`config.mk`:
```
export PLATFORM = ihp-sg13g2
export DESIGN_NAME = serie_paralelo_alineado
export DESIGN_NICKNAME = d
export VERILOG_FILES = /design/src/rtl/serie_paralelo_alineado.sv
export SDC_FILE = /design/constraint.sdc
export NUM_CORES = 1
export LEC_CHECK = 0
export ABC_CLOCK_PERIOD_IN_PS = 3100
export BUFFER_PORTS_ARGS = -buffer_cell sg13g2_buf_4
export CAP_MARGIN = 20
export CORE_ASPECT_RATIO = 0.9
export CORE_MARGIN = 20
export CORE_UTILIZATION = 40
export DETAILED_ROUTE_END_ITERATION = 10
export PLACE_DENSITY_LB_ADDON = 0.1
export RECOVER_POWER = 100
export SYNTH_ARGS = -nofsm -noshare
export SYNTH_HDL_FRONTEND = slang
export SYNTH_SLANG_ARGS = --single-unit
```
`constraint.sdc`:
```
create_clock -name clk_8f -period 3.1 [get_ports clk_8f]
set_input_delay 0.465 -clock clk_8f [delete_from_list [all_inputs] [get_ports clk_8f]]
set_output_delay 0.465 -clock clk_8f [all_outputs]
set_load 0.02 [all_outputs]
```
`src/rtl/serie_paralelo_alineado.sv`:
```
// Serial-to-parallel converter with comma-based word alignment and a lock state machine.
// Latency: zero cycles, so valid_out and parallel_out update on the edge that samples a word's last bit. No backpressure: the serial input is never stalled.
module serie_paralelo_alineado #(
    parameter int               WIDTH      = 8,
    parameter logic [WIDTH-1:0] COMMA      = WIDTH'(8'hBC),
    parameter int               LOCK_COUNT = 4,
    parameter int               LOSS_COUNT = 3
) (
    input  logic             clk_8f,
    input  logic             reset,
    input  logic             data_in,
    output logic             valid_out,
    output logic [WIDTH-1:0] parallel_out,
    output logic             locked,
    output logic             lock_lost
);

    localparam int             BCW      = $clog2(WIDTH);
    localparam logic [BCW-1:0] LAST_BIT = BCW'(WIDTH - 1);
    localparam logic [3:0]     LOCK_N   = 4'(LOCK_COUNT);
    localparam logic [3:0]     LOSS_N   = 4'(LOSS_COUNT);

    typedef enum logic [1:0] {HUNT, ALIGN, LOCKED} state_t;

    state_t           state_q, state_d;
    logic [WIDTH-1:0] shift_q, shift_d;
    logic [BCW-1:0]   bit_cnt_q, bit_cnt_d;
    logic [3:0]       comma_cnt_q, comma_cnt_d;
    logic [3:0]       miss_cnt_q, miss_cnt_d;
    logic             valid_q, valid_d;
    logic [WIDTH-1:0] par_q, par_d;
    logic             locked_q, locked_d;
    logic             lost_q, lost_d;

    logic [WIDTH-1:0] cand;
    logic             is_comma;
    logic             at_boundary;
    logic [3:0]       comma_inc;
    logic [3:0]       miss_inc;

    // cand already includes this cycle's bit, so a word is decided on its last bit.
    always_comb begin
        cand        = {shift_q[WIDTH-2:0], data_in};
        is_comma    = (cand == COMMA);
        at_boundary = (bit_cnt_q == LAST_BIT);
        comma_inc   = (comma_cnt_q == 4'hF) ? comma_cnt_q : comma_cnt_q + 4'd1;
        miss_inc    = (miss_cnt_q == 4'hF) ? miss_cnt_q : miss_cnt_q + 4'd1;
    end

    always_ff @(posedge clk_8f or posedge reset) begin
        if (reset) begin
            state_q     <= HUNT;
            shift_q     <= '0;
            bit_cnt_q   <= '0;
            comma_cnt_q <= '0;
            miss_cnt_q  <= '0;
            valid_q     <= 1'b0;
            par_q       <= '0;
            locked_q    <= 1'b0;
            lost_q      <= 1'b0;
        end else begin
            state_q     <= state_d;
            shift_q     <= shift_d;
            bit_cnt_q   <= bit_cnt_d;
            comma_cnt_q <= comma_cnt_d;
            miss_cnt_q  <= miss_cnt_d;
            valid_q     <= valid_d;
            par_q       <= par_d;
            locked_q    <= locked_d;
            lost_q      <= lost_d;
        end
    end

    always_comb begin
        state_d     = state_q;
        shift_d     = cand;
        bit_cnt_d   = at_boundary ? '0 : bit_cnt_q + BCW'(1);
        comma_cnt_d = comma_cnt_q;
        miss_cnt_d  = miss_cnt_q;
        case (state_q)
            HUNT: begin
                bit_cnt_d = '0;
                if (is_comma) begin
                    comma_cnt_d = 4'd1;
                    miss_cnt_d  = '0;
                    state_d     = (LOCK_COUNT == 1) ? LOCKED : ALIGN;
                end
            end
            ALIGN: begin
                if (at_boundary) begin
                    if (is_comma) begin
                        comma_cnt_d = comma_inc;
                        if (comma_inc >= LOCK_N) begin
                            state_d = LOCKED;
                        end
                    end else begin
                        comma_cnt_d = '0;
                        state_d     = HUNT;
                    end
                end
            end
            LOCKED: begin
                if (is_comma) begin
                    if (at_boundary) begin
                        miss_cnt_d = '0;
                    end else if (miss_inc >= LOSS_N) begin
                        // The losing comma is consumed here; HUNT starts fresh next cycle.
                        state_d     = HUNT;
                        miss_cnt_d  = '0;
                        comma_cnt_d = '0;
                        bit_cnt_d   = '0;
                    end else begin
                        miss_cnt_d = miss_inc;
                    end
                end
            end
            default: state_d = HUNT;
        endcase
    end

    always_comb begin
        valid_d  = (state_q == LOCKED) && at_boundary && !is_comma;
        par_d    = valid_d ? cand : par_q;
        locked_d = (state_d == LOCKED);
        lost_d   = (state_q == LOCKED) && (state_d == HUNT);
    end

    assign valid_out    = valid_q;
    assign parallel_out = par_q;
    assign locked       = locked_q;
    assign lock_lost    = lost_q;

endmodule

```
==> impl_results.md, run 1 <==
* Max Cap Viol at 0
* Post-detail-place hpwl at 2.25 mm
* Total power per unit cell area at 286 nW/um^2
* Least-Margin Pin Slew at 0.358 ns
* Yosys warnings at 1
* Status: finished clean
* Worst-Skew Late Latency at 0.19 ns
* Antenna cell count at 0
* WL Metal4 at 50 um
* Post-synthesis mux area share at 7.78%
* Flops & latches, synth at 28
* Area growth, synth to finish at 8.73%
* Synth unique cells at 26
* Clock net sink count at 28
* CP max stage delay at 0.36 ns
* I/O pin total at 14
* Main combinational cell family by area after synthesis: simple AND/OR/NAND/NOR gates
* Cell leakage power at 0.170 uW
* Die width at 117 um
* Cells after synthesis at 101
* Final period util at 49.2%
* CP Capture Type: register
* Antenna violations before repair at 0
* Total track usage at 3.59%
* Slew Limit Fails at 0
* Sequential share of the synthesized area at 64.7%
* Setup TNS at 0 ns
* Final Wtd Congestion at 0.501
* Multi-input logic area at 686 sq um
* Routed Metal2 length at 1.49 mm
* Avg Synthesized Cell Area at 21.0 sq um
* Tap cells at 0
* Complex-gate fraction of the synthesized area at 7.52%
* Total die area at 12700 sq um
* Core ar. at 4900 sq um
* RSZ-0062 raised after global routing: false
* Final nets at 128
* Initial cell density of the core at 43.2%
* Final min period at 1.53 ns
* Vias per inst at 6.39
* Reg clk slew, reported paths at 0.05 ns
* Worst Path Max Fanout at 7
* Row count at 17
* HP Class: register to register
* Chip height at 109 um
* CTS tree: done
* Reg area at 1370 sq um
* Top sig layer: Metal4
* Max-fanout violation count at 0
* Critical Path RT at 3.18 ns
* Critical path class: register to register
* Xor-xnor portion of the synthesized cell area at 1.37%
* DR iter-0 viols at 26
* Syn Std Cell Area at 2120 sq um
* Worst slew margin at 85.7%
* Cts repair resizes at 0
* Post CTS Setup Buffer Count at 0
* Peak VDD IR at 2.40 mV
* CTS Buf Count at 5
* DRC viols at 0
* Startpoint Class: register
* ANT nets after route at 0
* WL final at 2.99 mm
* Vias in the first global route at 838
* CTS root buf: buf_4
* PortBufs at 13
* Slowest cell on the critical path: nor3_1
* Critical Path AT at 1.60 ns
* Global-route wire length before repair at 5.06 mm
* DR vias at 786
* Largest net degree at the start of global routing at 9
* Remaining global-route overflow at 0
* Min Hold Slack at 0.221 ns
* Htree depth at 2
* Clock skew at 0.00185 ns
* FILL cells at 295
* Crit path cell chain: nand4_1, nor3_1, nand3b_1, buf_1, mux2_2
* Average wire per standard cell at 24.3 um
* Fin util at 47.0%
* Post-synth top flop: dfrbpq_1
* Fmax at 656 MHz
* Pre-antenna DRT Iters at 4
* CTS Hold Bufs at 0
* Metal3 wire len at 1.45 mm
* Final hold viol count at 0
* Final setup fails at 0
* Layout cell share with drive strength beyond 1 at 4.88%
* Simple-gate share of the synthesized area at 16.2%
* Mapped Nets at 104
* Longest Clk Path Bufs at 2
logic make-up after synthesis:
family                 after synthesis
buffers and inverters                8
AND/OR/NAND/NOR                     38
XOR/XNOR                             2
multiplexers                         9
AO/OA/AOI/OAI                       16
flip-flops                          28
worst paths after layout:
path                                      start                          end  slack (ns)  cells past startpoint
min in group asynchronous                 reset  parallel_out[0]$_DFFE_PP0P_        0.66                      2
max in group asynchronous                 reset  parallel_out[5]$_DFFE_PP0P_        2.00                      4
max reg2reg                shift_q[3]$_DFF_PP0_  parallel_out[7]$_DFFE_PP0P_        1.57                      5
min reg2reg                shift_q[0]$_DFF_PP0_         shift_q[1]$_DFF_PP0_        0.22                      0
max                        shift_q[3]$_DFF_PP0_  parallel_out[7]$_DFFE_PP0P_        1.57                      5
min                        shift_q[0]$_DFF_PP0_         shift_q[1]$_DFF_PP0_        0.22                      0
cells in the final DEF, fill, tap and decap left out, types with 4 or more instances in the layout:
master,count
nand3_1,4
inv_1,7
o21ai_1,5
buf_4,5
nor2_1,6
mux2_1,8
buf_1,17
nand2_1,8
a21oi_1,6
or2_1,4
dfrbpq_1,28
layout make-up:
class                      count  area share (%)
sequential                    28            59.5
multi-input combinational     65            29.7
timing repair buffer          18            5.98
clock buffer                   5            3.15
inverter                       7            1.65
worst max-delay path: cells and delay by family, from the launching register on:
family / cells / cell delay (ns)
buffers and inverters: 1 / 0.21
and+or+nand+nor: 3 / 0.77
DFF: 1 / 0.22
muxes: 1 / 0.22
cells in the mapped netlist, types with 2 or more instances:
| cell | count | share of area [%] |
|---|---|---|
| a21oi_1 | 6 | 2.6 |
| a22oi_1 | 3 | 1.5 |
| and2_1 | 3 | 1.3 |
| dfrbpq_1 | 28 | 65 |
| inv_1 | 7 | 1.8 |
| mux2_1 | 8 | 6.8 |
| nand2_1 | 7 | 2.4 |
| nand2b_1 | 3 | 1.3 |
| nand3_1 | 4 | 1.7 |
| nor2_1 | 6 | 2.1 |
| nor2b_1 | 3 | 1.3 |
| nor4_1 | 2 | 1.0 |
| o21ai_1 | 5 | 2.1 |
| or2_1 | 4 | 1.7 |
registers in the layout, indices dropped and copies added, names as in the netlist:
signal	cells
bit_cnt_q	3
comma_cnt_q	4
lock_lost	1
miss_cnt_q	2
parallel_out	8
shift_q	7
state_q	2
valid_out	1
power by group:
group          total [uW]  switching (uW)  internal [uW]
combinational        20.9            13.1           7.78
sequential            508            9.07            499
clock                 131            71.3           59.7
total                 660            93.5            566
per-layer routing:
layer	track usage (%)	vias to the layer above
Metal5	0	-
Metal4	0	0
Metal3	6.31	11
Metal2	8.28	360
Metal1	-	415
through the flow:
| step | total power (uW) | cell area (sq um) | worst slack, ns | instances |
|---|---|---|---|---|
| floorplan | 527 | 2120 | 1.83 | 101 |
| global placement | 535 | 2330 | 1.56 | 118 |
| detailed placement | 536 | 2330 | 1.54 | 118 |
| CTS | 662 | 2400 | 1.68 | 123 |
| global route | 680 | 2310 | 1.42 | 123 |
| finish | 660 | 2310 | 1.57 | 123 |
(Power assumes the default switching activity.)
==> inputs of run 2 (changes only) <==
--- a/config.mk
+++ b/config.mk
@@ -5,7 +5,8 @@
 export SDC_FILE = /design/constraint.sdc
 export NUM_CORES = 1
 export LEC_CHECK = 0
-export ABC_CLOCK_PERIOD_IN_PS = 3100
+export ABC_AREA = 1
+export ABC_CLOCK_PERIOD_IN_PS = 1500
 export BUFFER_PORTS_ARGS = -buffer_cell sg13g2_buf_4
 export CAP_MARGIN = 20
 export CORE_ASPECT_RATIO = 0.9
==> constraint.sdc (replaced) <==
create_clock -name clk_8f -period 1.5 [get_ports clk_8f]
set_input_delay 0.225 -clock clk_8f [delete_from_list [all_inputs] [get_ports clk_8f]]
set_output_delay 0.225 -clock clk_8f [all_outputs]
set_load 0.02 [all_outputs]
==> run 2 against run 1 <==
Fmax increased by 33%. Total power increased by 100%. Highest routed layer unchanged. Critical endpoint is now comma_cnt_q[0]$_DFFE_PP0P_. Sequential share of layout area decreased by 2.9 points. Synthesized area increased by 7.3%. Synthesized cell count increased by 30%. Register-to-register slack got worse by 1.2 ns. First-iteration DRC count increased to 2.6 times the previous value. Final cell count increased by 25%. Hold slack improved by 0.0011 ns. Critical path depth increased by 3.
==> impl_results.md, run 2 <==
* Synth top area cells: dfrbpq_1 60%, nand2_1 9.3%, a21oi_1 4.8%
* HP Class: register to register
* Total power per unit cell area at 555 nW/um^2
* Layout cell share with drive strength beyond 1 at 10.4%
* Startpoint Class: register
* WL Metal4 at 25 um
* Slew Limit Fails at 0
* Antenna cell count at 0
* Longest Clk Path Bufs at 2
* Syn Std Cell Area at 2280 sq um
* Total die area at 13300 sq um
* Pre-antenna DRT Iters at 4
* Tap cells at 0
* Slowest cell on the critical path: nand2_1
* Total power at 1340 uW
* Routed Metal2 length at 1.60 mm
* Htree depth at 2
* ANT nets after route at 0
* Final Wtd Congestion at 0.475
* Antenna violations before repair at 0
* Top sig layer: Metal4
* PortBufs at 13
* Global-route wire length before repair at 5.17 mm
* Area growth, synth to finish at 6.46%
* Commonest non-fill, non-tap cell in the layout: nand2_1
* Final setup fails at 0
* Peak VDD IR at 2.08 mV
* Vias in the first global route at 915
* Initial cell density of the core at 42.2%
* Setup TNS at 0 ns
* Metal3 wire len at 1.45 mm
* Crit path buffers/inverters at 1
* CP Capture Type: register
* DR iter-0 viols at 68
* Average wire per standard cell at 19.9 um
* Clock skew at 0.00572 ns
* Reg clk slew, reported paths at 0.05 ns
* Final period util at 76.7%
* Critical path class: register to register
* FILL cells at 338
* Cell family with most CP delay: simple AND/OR/NAND/NOR gates
* Row count at 18
* Max reg flops at 8
* Share of the synthesized area in the top cell type at 60.3%
* Most used cell, CP: nand2_1
* Final hold viol count at 0
* Core ar. at 5390 sq um
* Max-fanout violation count at 0
* Yosys warnings at 1
* Area leader, netlist: dfrbpq_1
* Final min period at 1.15 ns
* Synth unique cells at 20
* Fmax at 869 MHz
* Post-synth top flop: dfrbpq_1
* DR vias at 864
* Flops & latches, synth at 28
* CTS Hold Bufs at 0
* Most frequent cell after synthesis: nand2_1
* CP max stage delay at 0.26 ns
* Remaining global-route overflow at 0
* Cts repair resizes at 0
* Top cells by count, synth: 29 x nand2_1, 28 x dfrbpq_1, 19 x inv_1
* CTS Buf Count at 5
* Cells after synthesis at 131
* I/O pin total at 14
* Total track usage at 3.52%
* Vias per inst at 5.61
* Post CTS Setup Buffer Count at 0
* Die width at 120 um
* RSZ-0062 raised after global routing: false
* Status: finished clean
* DRC viols at 0
* Least-Margin Pin Slew at 0.229 ns
* Chip height at 112 um
* Crit path cell chain: inv_1, nor2_1, nand2_1, nor2_1, nand2_1, a21oi_2, nand2_1, nand2_1
* Most frequent cells in the layout: 30 x nand2_1, 28 x dfrbpq_1, 20 x inv_1, 18 x buf_1
* Worst slew margin at 90.9%
* Worst-Skew Late Latency at 0.19 ns
* Sequential share of the synthesized area at 60.3%
* Cell leakage power at 0.192 uW
* Post-detail-place hpwl at 2.41 mm
* Clock net sink count at 28
* Largest net degree at the start of global routing at 9
* Avg Synthesized Cell Area at 17.4 sq um
* Critical Path AT at 1.23 ns
* CTS root buf: buf_4
* Mapped Nets at 134
* CTS tree: done
* Max Cap Viol at 0
* Worst Path Max Fanout at 7
* WL final at 3.07 mm
* Critical Path RT at 1.58 ns
* Final nets at 159
[run 2: cell families (layout without fill, tap and decap cells)]
family / count (synthesis) / count (layout) / synth area share (%)
xor+xnor: 3 / 3 / 1.91
compound gates: 25 / 25 / 10.2
simple gates: 51 / 51 / 18.9
buf+inv: 24 / 47 / 8.69
flops: 28 / 28 / 60.3
[run 2: cell type report]
type | instances | area, sq um | area share [%]
Multi-Input combinational cell | 79 | 695 | 28.7
Timing Repair Buffer | 20 | 160 | 6.59
Clock buffer | 5 | 72.6 | 3.00
Inverter | 22 | 123 | 5.09
Sequential cell | 28 | 1370 | 56.6
[run 2: worst paths after layout]
kind / from / slack, ns / cells after the start / endpoint
worst max register to register: shift_q[4]$_DFF_PP0_ / 0.35 / 8 / comma_cnt_q[0]$_DFFE_PP0P_
worst max-delay path: shift_q[4]$_DFF_PP0_ / 0.35 / 8 / comma_cnt_q[0]$_DFFE_PP0P_
max in group asynchronous: reset / 0.75 / 3 / parallel_out[4]$_DFFE_PP0P_
worst min register to register: shift_q[5]$_DFF_PP0_ / 0.22 / 0 / shift_q[6]$_DFF_PP0_
worst min-delay path: shift_q[5]$_DFF_PP0_ / 0.22 / 0 / shift_q[6]$_DFF_PP0_
min in group asynchronous: reset / 0.45 / 2 / shift_q[1]$_DFF_PP0_
[run 2: routing by layer]
metal   up-vias  track usage, %
Metal1      481               -
Metal2      372            8.02
Metal3       11            6.24
Metal4        0               0
Metal5        -               0
[run 2: metrics by stage]
stage | instance area [sq um] | setup WS [ns] | hold WS [ns] | std cells | utilization, %
global placement | 2450 | 0.373 | 0.217 | 149 | 45.4
detailed placement | 2450 | 0.346 | 0.217 | 149 | 45.4
CTS | 2520 | 0.388 | 0.119 | 154 | 46.7
finish | 2420 | 0.350 | 0.222 | 154 | 44.9
floorplan | 2280 | 0.584 | 0.203 | 131 | -
global route | 2420 | 0.160 | 0.227 | 154 | 44.9
[run 2: power breakdown]
group | switching (uW) | total (uW) | internal, uW
Combinational | 24.5 | 40.2 | 15.6
Sequential | 13.8 | 1040 | 1020
Clock | 144 | 267 | 123
Total | 182 | 1340 | 1160
[run 2: worst reg2reg max path: stages (launching register included)]
cell,delay [ns]
dfrbpq_1,0.20
inv_1,0.05
nor2_1,0.06
nand2_1,0.05
nor2_1,0.15
nand2_1,0.26
a21oi_2,0.16
nand2_1,0.09
nand2_1,0.04
==> inputs of run 3 (changes only) <==
--- a/config.mk
+++ b/config.mk
@@ -5,8 +5,8 @@
 export SDC_FILE = /design/constraint.sdc
 export NUM_CORES = 1
 export LEC_CHECK = 0
-export ABC_AREA = 1
-export ABC_CLOCK_PERIOD_IN_PS = 1500
+export ABC_AREA = 0
+export ABC_CLOCK_PERIOD_IN_PS = 1150
 export BUFFER_PORTS_ARGS = -buffer_cell sg13g2_buf_4
 export CAP_MARGIN = 20
 export CORE_ASPECT_RATIO = 0.9
==> constraint.sdc (replaced) <==
create_clock -name clk_8f -period 1.15 [get_ports clk_8f]
set_input_delay 0.1725 -clock clk_8f [delete_from_list [all_inputs] [get_ports clk_8f]]
set_output_delay 0.1725 -clock clk_8f [all_outputs]
set_load 0.02 [all_outputs]
==> run 3 against run 2 <==
Sequential cell count unchanged. Final cell count decreased by 12%. Via count decreased by 8.1%. Global-route usage increased by 0.23 points. Worst setup slack got worse by 0.26 ns. Clock-buffer cell count unchanged. Register-to-register slack got worse by 0.26 ns. Utilization increased by 5.5 points. Largest cell class unchanged.
==> impl_results.md, run 3 (synthesis results as in run 1) <==
* Slew Limit Fails at 0
* Startpoint Class: register
* Slowest cell on the critical path: dfrbpq_1
* Cell leakage power at 0.163 uW
* Antenna violations before repair at 0
* Sequential Power Share at 76.9%
* Reg clk slew, reported paths at 0.05 ns
* Critical Path AT at 1.13 ns
* Hold Path End: shift_q[0]$_DFF_PP0_
* Post-detail-place hpwl at 2.37 mm
* I/O pin total at 14
* Commonest non-fill, non-tap cell in the layout: buf_1
* CP Capture Type: register
* Switching power at 251 uW
* DRC viols at 0
* Clock skew at 0.00178 ns
* CTS Buf Count at 5
* Internal power at 1530 uW
* CTS root buf: buf_4
* PortBufs at 13
* Most used cell, CP: buf_2
* Logic pwr share at 3.5%
* Largest net degree at the start of global routing at 9
* HP Class: input pin to register
* Dpl cells at 126
* Clock Power Share at 19.6%
* FF-to-FF path depth at 7
* Layout cell share with drive strength beyond 1 at 15.4%
* Non-filler instance count after layout at 136
* Row count at 17
* Worst slew margin at 89.5%
* Critical Path RT at 1.22 ns
* Max-fanout violation count at 0
* Total track usage at 3.75%
* Average wire per standard cell at 23.0 um
* Clock net sink count at 28
* Hold Path Depth at 1
* Area growth, synth to finish at 16.6%
* Critical path class: register to register
* Most frequent cells in the layout: 26 x buf_1, 24 x dfrbpq_1, 8 x mux2_1, 7 x inv_1, 7 x nand2_1
* DR iter-0 viols at 22
* Vias per inst at 5.84
* Final Wtd Congestion at 0.497
* Worst-Skew Late Latency at 0.19 ns
* CTS Hold Bufs at 0
* Htree depth at 2
* DR vias at 794
* Total die area at 12700 sq um
* Max reg flops at 8
* Chip height at 109 um
* R2r setup slk at 0.09 ns
* Total power per unit cell area at 721 nW/um^2
* RR Startpoint: shift_q[6]$_DFF_PP0_
* Peak VDD IR at 6.57 mV
* Final hold viol count at 0
* Max Cap Viol at 0
* WL final at 3.13 mm
* Worst reg2reg path endpoint: comma_cnt_q[1]$_DFFE_PP0P_
* Final min period at 1.06 ns
* Final period util at 91.8%
* Cell family with most CP delay: simple AND/OR/NAND/NOR gates
* Vias in the first global route at 922
* Least-Margin Pin Slew at 0.264 ns
* Worst Path Max Fanout at 3
* Antenna cell count at 0
* RSZ-0062 raised after global routing: true
* Initial cell density of the core at 43.2%
* Global-route wire length before repair at 5.34 mm
* Crit path cell chain: nand4_1, buf_2, nor3_2, nand2_2, o21ai_1, buf_2, a22oi_1
* Final setup fails at 0
* Pre-antenna DRT Iters at 3
* Worst hold start: data_in
* Sw Ratio at 14.1%
* Fmax at 948 MHz
* CP max stage delay at 0.19 ns
* Status: finished clean
* Longest Clk Path Bufs at 2
* CTS tree: done
* Tap cells at 0
* Setup TNS at 0 ns
* ANT nets after route at 0
* Remaining global-route overflow at 0
* Die width at 117 um
* Final nets at 141
* Crit path buffers/inverters at 2
* Core ar. at 4900 sq um
[run 3: changes by cell type in the layout (fill, tap and decap cells not counted), sizes merged, moves of 2 or more]
| cell | delta |
|---|---|
| a21oi | -7 |
| a22oi | +3 |
| and2 | +3 |
| buf | +12 |
| inv | -15 |
| mux2 | +9 |
| nand2 | -27 |
| nand3 | +2 |
| nor2b | +2 |
| o21ai | -7 |
| or2 | +4 |
| xnor2 | -2 |
[run 3: final cells by class]
cell class	instances	area [sq um]
inverter	7	38.1
timing repair buffer	31	254
sequential	28	1380
clock buffer	5	72.6
multi-input combinational	65	729
fill	284	2430
[run 3: per-layer routing]
metal   track usage [%]  wire, um
Metal2             8.25      1580
Metal3             6.89      1540
Metal4                0         9
Metal5                0         0
[run 3: through the flow]
step	setup slack, ns	cell area, sq um	total power [uW]	hold WS, ns	utilization (%)
2_1_floorplan	0.0556	2120	1420	0.200	-
3_3_place_gp	0.0299	2410	1450	0.205	49.1
3_5_place_dp	-0.0185	2410	1450	0.206	49.1
4_1_cts	0.00766	2500	1800	0.0666	50.9
5_1_grt	-0.0144	2470	1840	0.0825	50.4
6_report	0.0946	2470	1780	0.0883	50.4
[run 3: worst max-delay path by stage]
stage / from / endpoint / slack, ns / cells past startpoint
floorplan: shift_q[3]$_DFF_PP0_ / comma_cnt_q[0]$_DFFE_PP0P_ / 0.06 / 5
global placement: shift_q[6]$_DFF_PP0_ / comma_cnt_q[2]$_DFFE_PP0P_ / 0.03 / 5
detailed placement: shift_q[6]$_DFF_PP0_ / comma_cnt_q[2]$_DFFE_PP0P_ / -0.02 / 5
CTS: shift_q[1]$_DFF_PP0_ / comma_cnt_q[3]$_DFFE_PP0P_ / 0.008 / 7
global route: shift_q[6]$_DFF_PP0_ / comma_cnt_q[1]$_DFFE_PP0P_ / -0.01 / 7
finish: shift_q[6]$_DFF_PP0_ / comma_cnt_q[1]$_DFFE_PP0P_ / 0.09 / 7
[run 3: worst reg2reg max path: cells and delay by family (launching register included)]
family	cells	stage delay, ns
simple gates	3	0.31
buf+inv	2	0.23
compound gates	2	0.21
flops	1	0.19
[run 3: power by group through the flow]
stage | combinational, uW | clock, uW | sequential, uW
after floorplan | 41.9 | 0 | 1380
after global placement | 61.0 | 0 | 1380
after detailed placement | 62.2 | 0 | 1390
after CTS | 63.5 | 365 | 1370
after global routing | 72.1 | 397 | 1370
final | 62.5 | 349 | 1370
[run 3: repair_timing]
item / CTS / global route
setup buffers: 1 / 4
gates resized for setup: 1 / 10
endpoints found under the setup margin: 3 / 17
pin swaps: 1 / 11
